--- src/rtl/step_sched.sv ---
// Round-robin scheduler that shares one 2-bit step counter among NREQ requesters.
// Each granted job drives step for its requested length, then gets a one-cycle done pulse.
module step_sched #(
   parameter int unsigned NREQ = 4,
   parameter int unsigned CNTW = 4
) (
   input  logic                 clk,
   input  logic                 rst,
   input  logic [NREQ-1:0]      req,
   input  logic [NREQ*CNTW-1:0] req_steps,
   output logic                 step,
   output logic [NREQ-1:0]      gnt,
   output logic [NREQ-1:0]      done,
   output logic                 busy,
   output logic [1:0]           pos
);

   localparam int unsigned IW = $clog2(NREQ);

   typedef enum logic [1:0] {
      StIdle = 2'b00,
      StArb  = 2'b01,
      StRun  = 2'b10,
      StDone = 2'b11
   } state_e;

   state_e          state_q, state_d;
   logic [IW-1:0]   idx_q, idx_d;
   logic [IW-1:0]   ptr_q, ptr_d;
   logic [CNTW-1:0] rem_q, rem_d;
   logic [1:0]      pos_q, pos_d;

   logic            found;
   logic [IW-1:0]   win;
   logic [IW-1:0]   cand;
   logic [CNTW-1:0] win_steps;
   logic [NREQ-1:0] idx_oh;

   // Scan ptr+1, ptr+2, ... so the last winner has lowest priority.
   always_comb begin
      found = 1'b0;
      win   = '0;
      cand  = '0;
      for (int unsigned k = 1; k <= NREQ; k++) begin
         cand = IW'((32'(ptr_q) + k) % NREQ);
         if (!found && req[cand]) begin
            found = 1'b1;
            win   = cand;
         end
      end
   end

   always_comb begin
      win_steps = '0;
      for (int unsigned i = 0; i < NREQ; i++) begin
         if (win == IW'(i)) begin
            win_steps = req_steps[i*CNTW +: CNTW];
         end
      end
   end

   always_comb begin
      state_d = state_q;
      idx_d   = idx_q;
      ptr_d   = ptr_q;
      rem_d   = rem_q;
      pos_d   = pos_q;
      unique case (state_q)
         StIdle: begin
            if (|req) begin
               state_d = StArb;
            end
         end
         StArb: begin
            if (!found) begin
               state_d = StIdle;
            end else begin
               idx_d   = win;
               rem_d   = win_steps;
               state_d = (win_steps == '0) ? StDone : StRun;
            end
         end
         StRun: begin
            rem_d = rem_q - 1'b1;
            pos_d = pos_q + 2'd1;
            if (rem_q == CNTW'(1)) begin
               state_d = StDone;
            end
         end
         StDone: begin
            ptr_d   = idx_q;
            state_d = (|req) ? StArb : StIdle;
         end
         default: state_d = StIdle;
      endcase
   end

   always_ff @(posedge clk or posedge rst) begin
      if (rst) begin
         state_q <= StIdle;
         idx_q   <= '0;
         ptr_q   <= IW'(NREQ - 1);
         rem_q   <= '0;
         pos_q   <= '0;
      end else begin
         state_q <= state_d;
         idx_q   <= idx_d;
         ptr_q   <= ptr_d;
         rem_q   <= rem_d;
         pos_q   <= pos_d;
      end
   end

   // Moore outputs: decoded purely from registered state and owner index.
   always_comb begin
      idx_oh        = '0;
      idx_oh[idx_q] = 1'b1;
   end

   assign step = (state_q == StRun);
   assign gnt  = (state_q != StIdle) ? idx_oh : '0;
   assign done = (state_q == StDone) ? idx_oh : '0;
   assign busy = (state_q != StIdle);
   assign pos  = pos_q;

endmodule

--- config.mk ---
export PLATFORM = ihp-sg13g2
export DESIGN_NAME = step_sched
export DESIGN_NICKNAME = d
export VERILOG_FILES = /design/src/rtl/step_sched.sv
export SDC_FILE = /design/constraint.sdc
export NUM_CORES = 1
export LEC_CHECK = 0
export ABC_AREA = 1
export BUFFER_PORTS_ARGS = -buffer_cell sg13g2_buf_4
export CORE_AREA = 20 20 83 86
export CTS_BUF_LIST = sg13g2_buf_8
export DETAILED_ROUTE_END_ITERATION = 7
export DIE_AREA = 0 0 103 106
export PLACE_DENSITY = 0.75
export SLEW_MARGIN = 0
export SYNTH_ARGS = -nofsm -noshare
export SYNTH_HDL_FRONTEND = slang
export SYNTH_SLANG_ARGS = --single-unit
--- constraint.sdc ---
create_clock -name clk -period 3 [get_ports clk]
set_input_delay 0.3 -clock clk [delete_from_list [all_inputs] [get_ports clk]]
set_output_delay 0.3 -clock clk [all_outputs]
set_load 0.005 [all_outputs]
* Word-level counts from Yosys, hierarchy flattened
Cells that the tools add are included.
Storage, ports and cells: register bits after elaboration 12, bits in latches 0, memory bits (writable) 0, memory bits (read-only) 0, input port bits 22, output and inout bits 12, memories 0
Cells by class: $add $sub $neg 6, $mul 0, div/mod/pow operators 0, $lt $le $gt $ge 6, equality and inequality tests 10, shift operators 0, mux-type cells 32, bitwise operators 0, reductions and logical operators 16
Operators by type and width (number):
- two-way mux 4 bit | 7
- less-than comparator 2 x 3 -> 1 bit (second input constant) | 5
- two-way mux 2 bit | 7
- two-way mux 1 bit | 11
- binary-select mux 1 bit (select 2 bit) | 4
- == test 2 bit (second input constant) | 4
- case mux 2 bit (4 select lines) | 1
- case mux 4 bit (2 select lines) | 1
- adder 2 x 1 -> 2 bit (second input constant) | 3
- AND reduction 2 bit | 3
- adder 2 bit (second input constant) | 2
- == test 2 x 1 -> 1 bit (second input constant) | 2
- == test 4 x 1 -> 1 bit (second input constant) | 1
- logical AND 1 bit | 4
- zero test 2 bit | 2
- zero test 4 bit | 1
- != test 2 bit (second input constant) | 2
- nonzero test 2 bit | 2
- OR reduction 4 bit | 1
- subtractor 4 x 1 -> 4 bit (second input constant) | 1
- zero test 1 bit | 3
- demux 1 bit (select 2 bit) | 1
- >= comparator 2 x 1 -> 1 bit (second input constant) | 1
- != test 2 x 1 -> 1 bit (second input constant) | 1

* Depth between registers and ports, before layout
Gate-level depths: netlist of run 1.
depth in word-level cells 22, gate-level depth with buffers 17, depth with buffers taken out 17

* Worst setup path after synthesis of run 1
No wires, ideal clock.
path kind register to register, start point reg ptr_q[0], end point reg state_q[0], setup time 0.118 ns, arrival time 1.131 ns, required time 2.882 ns, path slack 1.751 ns, stages on the path, launching flop included 17, buffers on the path 1, cells stage by stage dfrbpq_1 > buf_16 > xor2_1 > nand2_2 > nand2_2 > inv_2 > nand2_2 > nand2_2 > nand2_2 > nor2_2 > nand2_1 > nand2_1 > nor2_2 > nand2_2 > nor2_2 > nor2b_2 > nor2b_2
On the way: longest elaborated chain between the ends 22, elaborated cells between the ends (all ways) 38
RTL lines:
- from (decl) | RTL line 29 | logic [IW-1:0] ptr_q, ptr_d;
- from (signal assigned) | RTL line 102 | ptr_q <= IW'(NREQ - 1);
- from (signal assigned) | RTL line 108 | ptr_q <= ptr_d;
- adder 2 x 1 -> 2 bit | RTL line 45 | cand = IW'((32'(ptr_q) + k) % NREQ);
- binary-select mux 1 bit (select 2 bit) | RTL line 46 | if (!found && req[cand]) begin
- two-way mux 1 bit (not written as such) | RTL line 46
- two-way mux 1 bit | RTL line 46
- zero test 1 bit | RTL line 46
- logical AND 1 bit | RTL line 46
- two-way mux 1 bit | RTL line 46
- zero test 1 bit | RTL line 46
- (+3 left out)
- logical AND 1 bit | RTL line 46
- two-way mux 2 bit | RTL line 46
- zero test 2 bit | RTL line 56 | if (win == IW'(i)) begin
- two-way mux 4 bit (4 in a row) | RTL line 56
- zero test 4 bit | RTL line 80 | state_d = (win_steps == '0) ? StDone : StRun;
- two-way mux 1 bit | RTL line 80
- two-way mux 2 bit (*) | RTL line 75 | if (!found) begin
- case mux 2 bit (4 select lines) (*) | RTL line 68 | unique case (state_q)
- to (signal assigned) | RTL line 100 | state_q <= StIdle;
- to (signal assigned) | RTL line 106 | state_q <= state_d;
- to (decl) | RTL line 27 | state_e state_q, state_d;
Mark *: on every way between the ends. The rest lies on a longest branch, timed or not. The select of a mux whose other input is x is not followed. A chain may end at the register's enable or synchronous reset.

* Worst setup path in the final report of run 1
Ends and elaborated chain as after synthesis.

==> results.md, run 1 <==
* CTS max path bufs at 2
* Initial Util at 0.508
* # H-tree levels at 1
* Die footprint at 10900 µm²
* CTS Buf Count at 3
* Outcome: completed
* WL/cell at 21.3 µm
* Final Non-Filler Cells at 200
* Max-fanout violation count at 0
* Final worst slack at around 1300 ps
* Area grow syn2layout at 27.4%
* Dominant cells by area after synthesis: dfrbpq_1 (31%), nand2_1 (15%), nand2_2 (9.7%), nand3_1 (8.0%), inv_1 (5.4%)
* Setup TNS at 0 ps
* Most Crowded Layer GR: Metal2
* Routability Congestion at ~0.57
* TritonCTS clock tree: done
* N_diodes at 0
* # hold bufs at CTS at 0
* CP Class: flop to flop
* Clock transition at path regs at approximately 30 ps
* Detailed Route Iter0 Violations at 47
* Slew headroom at 0.900
* Share of the synthesized area in the top cell type at 0.307
* Mean area per synthesized cell at about 12 µm²
* Post-route clock skew at 0.202 ps
* RSZ-0062 raised after global routing: no
* Inst Count DP at between 150 and 200
* Hold Slack at between 200 and 300 ps
* Detailed Place HPWL at roughly 3.6 mm
* Final net count at ~220
* HP Class: flop to flop
* Min Tclk post-route at around 1700 ps
* First-pass GRT wire length at 7.01 mm
* Worst EP required at between 3000 and 4000 ps
* Place WS at between 1000 and 1500 ps
* Worst Path Arrival at approximately 1700 ps
* Crit end category: flop
* CTS root buf: buf_8
* Crit path top cell by count: nand2_2
* Share of cells above drive strength 1 at 0.335
* Sequential share of the synthesized area at 0.307
* Largest net degree at the start of global routing at 9
* DRC viols at 0
* Crit-path slowest cell: dfrbpq_1
* Hold Violations, Final at 0
* Post-Syn Area at 1920 µm²
* Die W at roughly 100 µm
* GR Layer Usage Metal4 at 0.00184
* Gate count after technology mapping at 162
* Latest clock arrival within the worst-skew pair at roughly 120 ps
* Fillers at a little under 200
* Core ar. at between 3000 and 4000 µm²
* Metal3 Usage GRT at 0.0800
* Detailed-route vias per instance at roughly 5.6
* Synth Flop Type: dfrbpq_1
* 1st-pass router iterations at 4
* # Taps at 0
* Peak Freq at roughly 580 MHz
* CTS resizes at 0
* MaxCap Viol Count at 0
* Overall global routing resource usage at 0.0572
* Post-synthesis cell type count at 23
* CP startpoint kind: flop
* Vias at between 1000 and 1500
* Max incr delay on CP at between 200 and 250 ps
* Worst Path Max Fanout at 8
* Metal2 Usage GRT at 0.160
* Grt total ovfl at 0
* Commonest cells post-synth: nand2_1 (39), inv_1 (19), nand2_2 (17), nand3_1 (17), dfrbpq_1 (12)
* Post-synth top area cell: dfrbpq_1
* I/O Pins at 34
* Antenna violations before repair at 0
* Die Ht at 106 µm
* Final period util at 0.571
* YS warnings at 1
* Antenna-violating nets left at 0
* Least-Margin Pin Slew at 251 ps
* # rows at 16
* Count leader, synth: nand2_1
* Flop and latch count out of synthesis at 12
* I/O Buffers at 33
* Vias in the first global route at about 1100
* Crit-path cells: buf_1 -> inv_2 -> nand2_1 -> nand2_2 -> nand2_2 -> nand2_2 -> inv_2 -> nand2_2 -> nand2_2 -> nand2_2 -> buf_1 -> nand3_1 -> nand2_2 -> nor2_2 -> nand2_2 -> nor2_2 -> nor2b_2 -> nor2b_2
* Final Max Slew Viols at 0
* CTS Sinks at 12
* Endpoints failing setup at 0
* Post-Syn Nets at 184
* Routed wire length at roughly 4.3 mm
* Post-CTS setup buffers at 0
## cell families after synthesis
group,count (synthesis),share of synthesized area
buf+inv,23,0.0889
xor+xnor,5,0.0378
simple gates,109,0.501
flops,12,0.307
compound gates,13,0.0653
## critical path, delay by kind of cell (launching register included)
kind | cells | cell delay [ps]
simple gates | 14 | 870
buf+inv | 4 | 490
flops | 1 | 240
## registers in the layout (all words and copies together), names as in the netlist
name,cells
rem_q,4
idx_q,2
ptr_q,2
state_q,2
pos,2
## worst paths after layout
path	from	to	slack, ps	cells past startpoint
min in group asynchronous	rst	ptr_q[0]$_DFFE_PP1P_	500	2
worst min-delay path	pos[1]$_DFFE_PP0P_	pos[1]$_DFFE_PP0P_	280	1
max in group asynchronous	rst	ptr_q[1]$_DFFE_PP1P_	2230	3
worst max register to register	ptr_q[0]$_DFFE_PP1P_	state_q[0]$_DFFE_PP0P_	1290	18
worst min register to register	pos[1]$_DFFE_PP0P_	pos[1]$_DFFE_PP0P_	280	1
worst max-delay path	ptr_q[0]$_DFFE_PP1P_	state_q[0]$_DFFE_PP0P_	1290	18
## per-stage QoR
stage          utilization  area [µm²]
3_3_place_gp         0.629        2370
2_1_floorplan            -        1920
6_report             0.648        2440
4_1_cts              0.648        2440
3_5_place_dp         0.629        2370
5_1_grt              0.648        2440
## cell type report
type | instances | area, µm² | share of cell area
multi-input combinational | 127 | 1160 | 0.474
sequential | 12 | 588 | 0.241
clock buffer | 3 | 70.8 | 0.0290
inverter | 21 | 118 | 0.0483
timing repair buffer | 37 | 508 | 0.208
## cells in the final DEF (no fill, tap or decap), drive strengths merged, types with 2 or more instances in the layout
cell	instances
xnor2	3
xor2	2
buf	40
nor2	17
nor2b	7
dfrbpq	12
o21ai	7
nand2	56
inv	21
nand3	17
and2	2
a21oi	5
nor3	7
## metal layers
metal   share of wire  routed length [µm]  vias up
Metal1              -                   -      598
Metal2           0.53                2260      504
Metal3           0.45                1900       19
Metal4          0.022                  92        0
Metal5              0                   0        -
Power of run 1 is not shown: default switching activity piles up to over one toggle a cycle in this logic, so the estimate is an artifact.
==> run 2, diff against run 1 <==
Clock period 3 ns to 1.71 ns, I/O delays scaled along.
==> results.md, run 2 (same netlist as run 1, synthesis figures left out) <==
* Outcome: completed
* Largest Register: rem_q
* Peak Freq at 655 MHz (+12%)
* # hold bufs at CTS at 0 (unchanged)
* Vias at 1098 (-2.1%)
* Post-route clock skew at 0.945 ps (+0.744 ps)
* Vias in the first global route at 1143 (+1.6%)
* Final Max Slew Viols at 0 (unchanged)
* Share of cells above drive strength 1 at 0.345 (+0.0100)
* Hold Violations, Final at 0 (unchanged)
* Detailed-route vias per instance at 5.49 (-2.1%)
* Overall global routing resource usage at 0.0558 (-0.00144)
* Core Util, Final at 0.649 (+0.000962)
* Worst Path Arrival at 1540 ps (-180 ps)
* Commonest non-fill, non-tap cell in the layout: nand2_1
* # H-tree levels at 1 (unchanged)
* WL/cell at 20.5 µm (-3.5%)
* Hold Slack at 280 ps (-3.12 ps)
* TritonCTS clock tree: done
* Final period util at 0.893 (+0.322)
* N_diodes at 0 (unchanged)
* Inst Count DP at 197 (unchanged)
* Detailed Place HPWL at 3.51 mm (-3.1%)
* Latest clock arrival within the worst-skew pair at 120 ps (about the same)
* Min Tclk post-route at 1530 ps (-186 ps)
* Endpoints failing setup at 0 (unchanged)
* CTS max path bufs at 2 (unchanged)
* Final Non-Filler Cells at 200 (unchanged)
* First-pass GRT wire length at 6.92 mm (-1.2%)
* Clock transition at path regs at 30 ps (about the same)
* Grt total ovfl at 0 (unchanged)
* I/O Buffers at 33 (unchanged)
* Flip-flop count of the largest register after layout at 4 (unchanged)
* CTS root buf: buf_8
* Largest net degree at the start of global routing at 9 (unchanged)
* Worst EP required at 1720 ps (-1290 ps)
* Die W at 103 µm (unchanged)
* Die Ht at 106 µm (unchanged)
* HP Class: flop to flop
* Area grow syn2layout at 27.6%
* Setup TNS at 0 ps (unchanged)
* Least-Margin Pin Slew at 238 ps (-12.5 ps)
* Core ar. at 3770 µm² (unchanged)
* Slew headroom at 0.905 (+0.00497)
* # Taps at 0 (unchanged)
* Antenna-violating nets left at 0 (unchanged)
* CTS Sinks at 12 (unchanged)
* Most frequent cells in the layout: nand2_1 (39), buf_4 (33), inv_1 (19), nand3_1 (17), nand2_2 (17)
* CTS resizes at 0 (unchanged)
* 1st-pass router iterations at 4 (unchanged)
* Crit end category: flop
* Detailed Route Iter0 Violations at 44 (-6.4%)
* Initial Util at 0.508 (unchanged)
* RSZ-0062 raised after global routing: no
* CTS Buf Count at 3 (unchanged)
* Die footprint at 10900 µm² (unchanged)
* CP Class: flop to flop
* # rows at 16 (unchanged)
* Final net count at 224 (unchanged)
* I/O Pins at 34 (unchanged)
* DRC viols at 0 (unchanged)
* MaxCap Viol Count at 0 (unchanged)
* Max-fanout violation count at 0 (unchanged)
* Antenna violations before repair at 0 (unchanged)
* Worst Path Max Fanout at 8 (unchanged)
* CP startpoint kind: flop
* Post-CTS setup buffers at 0 (unchanged)
* Routed wire length at 4.11 mm (-3.5%)
* Routability Congestion at 0.559 (-2.3%)
## run 2: cell types whose count changed in the layout (fill, tap and decap cells not counted)
| cell | delta |
|---|---|
| dfrbpq_2 | +1 |
| buf_1 | -1 |
| dfrbpq_1 | -1 |
| buf_2 | +1 |
## run 2: metrics by stage
stage,setup slack [ps],cell area (µm²)
final,183,2450
after global routing,50.3,2450
after CTS,82.5,2440
after detailed placement,108,2370
after global placement,186,2370
after floorplan,461,1920
## run 2: final timing paths
path,startpoint,to,slack [ps],cells past startpoint
worst min-delay path,pos[1]$_DFFE_PP0P_,pos[1]$_DFFE_PP0P_,280,1
worst min register to register,pos[1]$_DFFE_PP0P_,pos[1]$_DFFE_PP0P_,280,1
max in group asynchronous,rst,state_q[0]$_DFFE_PP0P_,1060,3
worst max register to register,ptr_q[0]$_DFFE_PP1P_,state_q[0]$_DFFE_PP0P_,180,17
worst max-delay path,ptr_q[0]$_DFFE_PP1P_,state_q[0]$_DFFE_PP0P_,180,17
min in group asynchronous,rst,rem_q[1]$_DFFE_PP0P_,390,2
## run 2: metal layers
metal	global-route usage	routed length, µm	up-vias
Metal5	0	0	-
Metal4	0	98	0
Metal3	0.0849	1940	17
Metal2	0.148	2060	484
Metal1	-	-	597
## run 2: area by class of cell
class / instances / area, µm²
fillers: 207 / 1330
multi-input cells: 127 / 1160
flip-flops and latches: 12 / 590
repair buffers: 37 / 510
inverters: 21 / 118
clock buffers: 3 / 70.8
## run 2: critical path: stages, from the launching register on
cell      delay (ps)
dfrbpq_2         230
buf_2            130
xnor2_1          150
nand2_2           90
nand2_2           70
inv_2             40
nand2_2           40
nand2_2           50
nand2_2           60
buf_1            140
nor2_1            70
nand2_1           40
nand2_1           60
nor2_2            70
nand2_2           50
nor2_2            50
nor2b_2           40
nor2b_2           40
Power of run 2 is left out for the same reason.
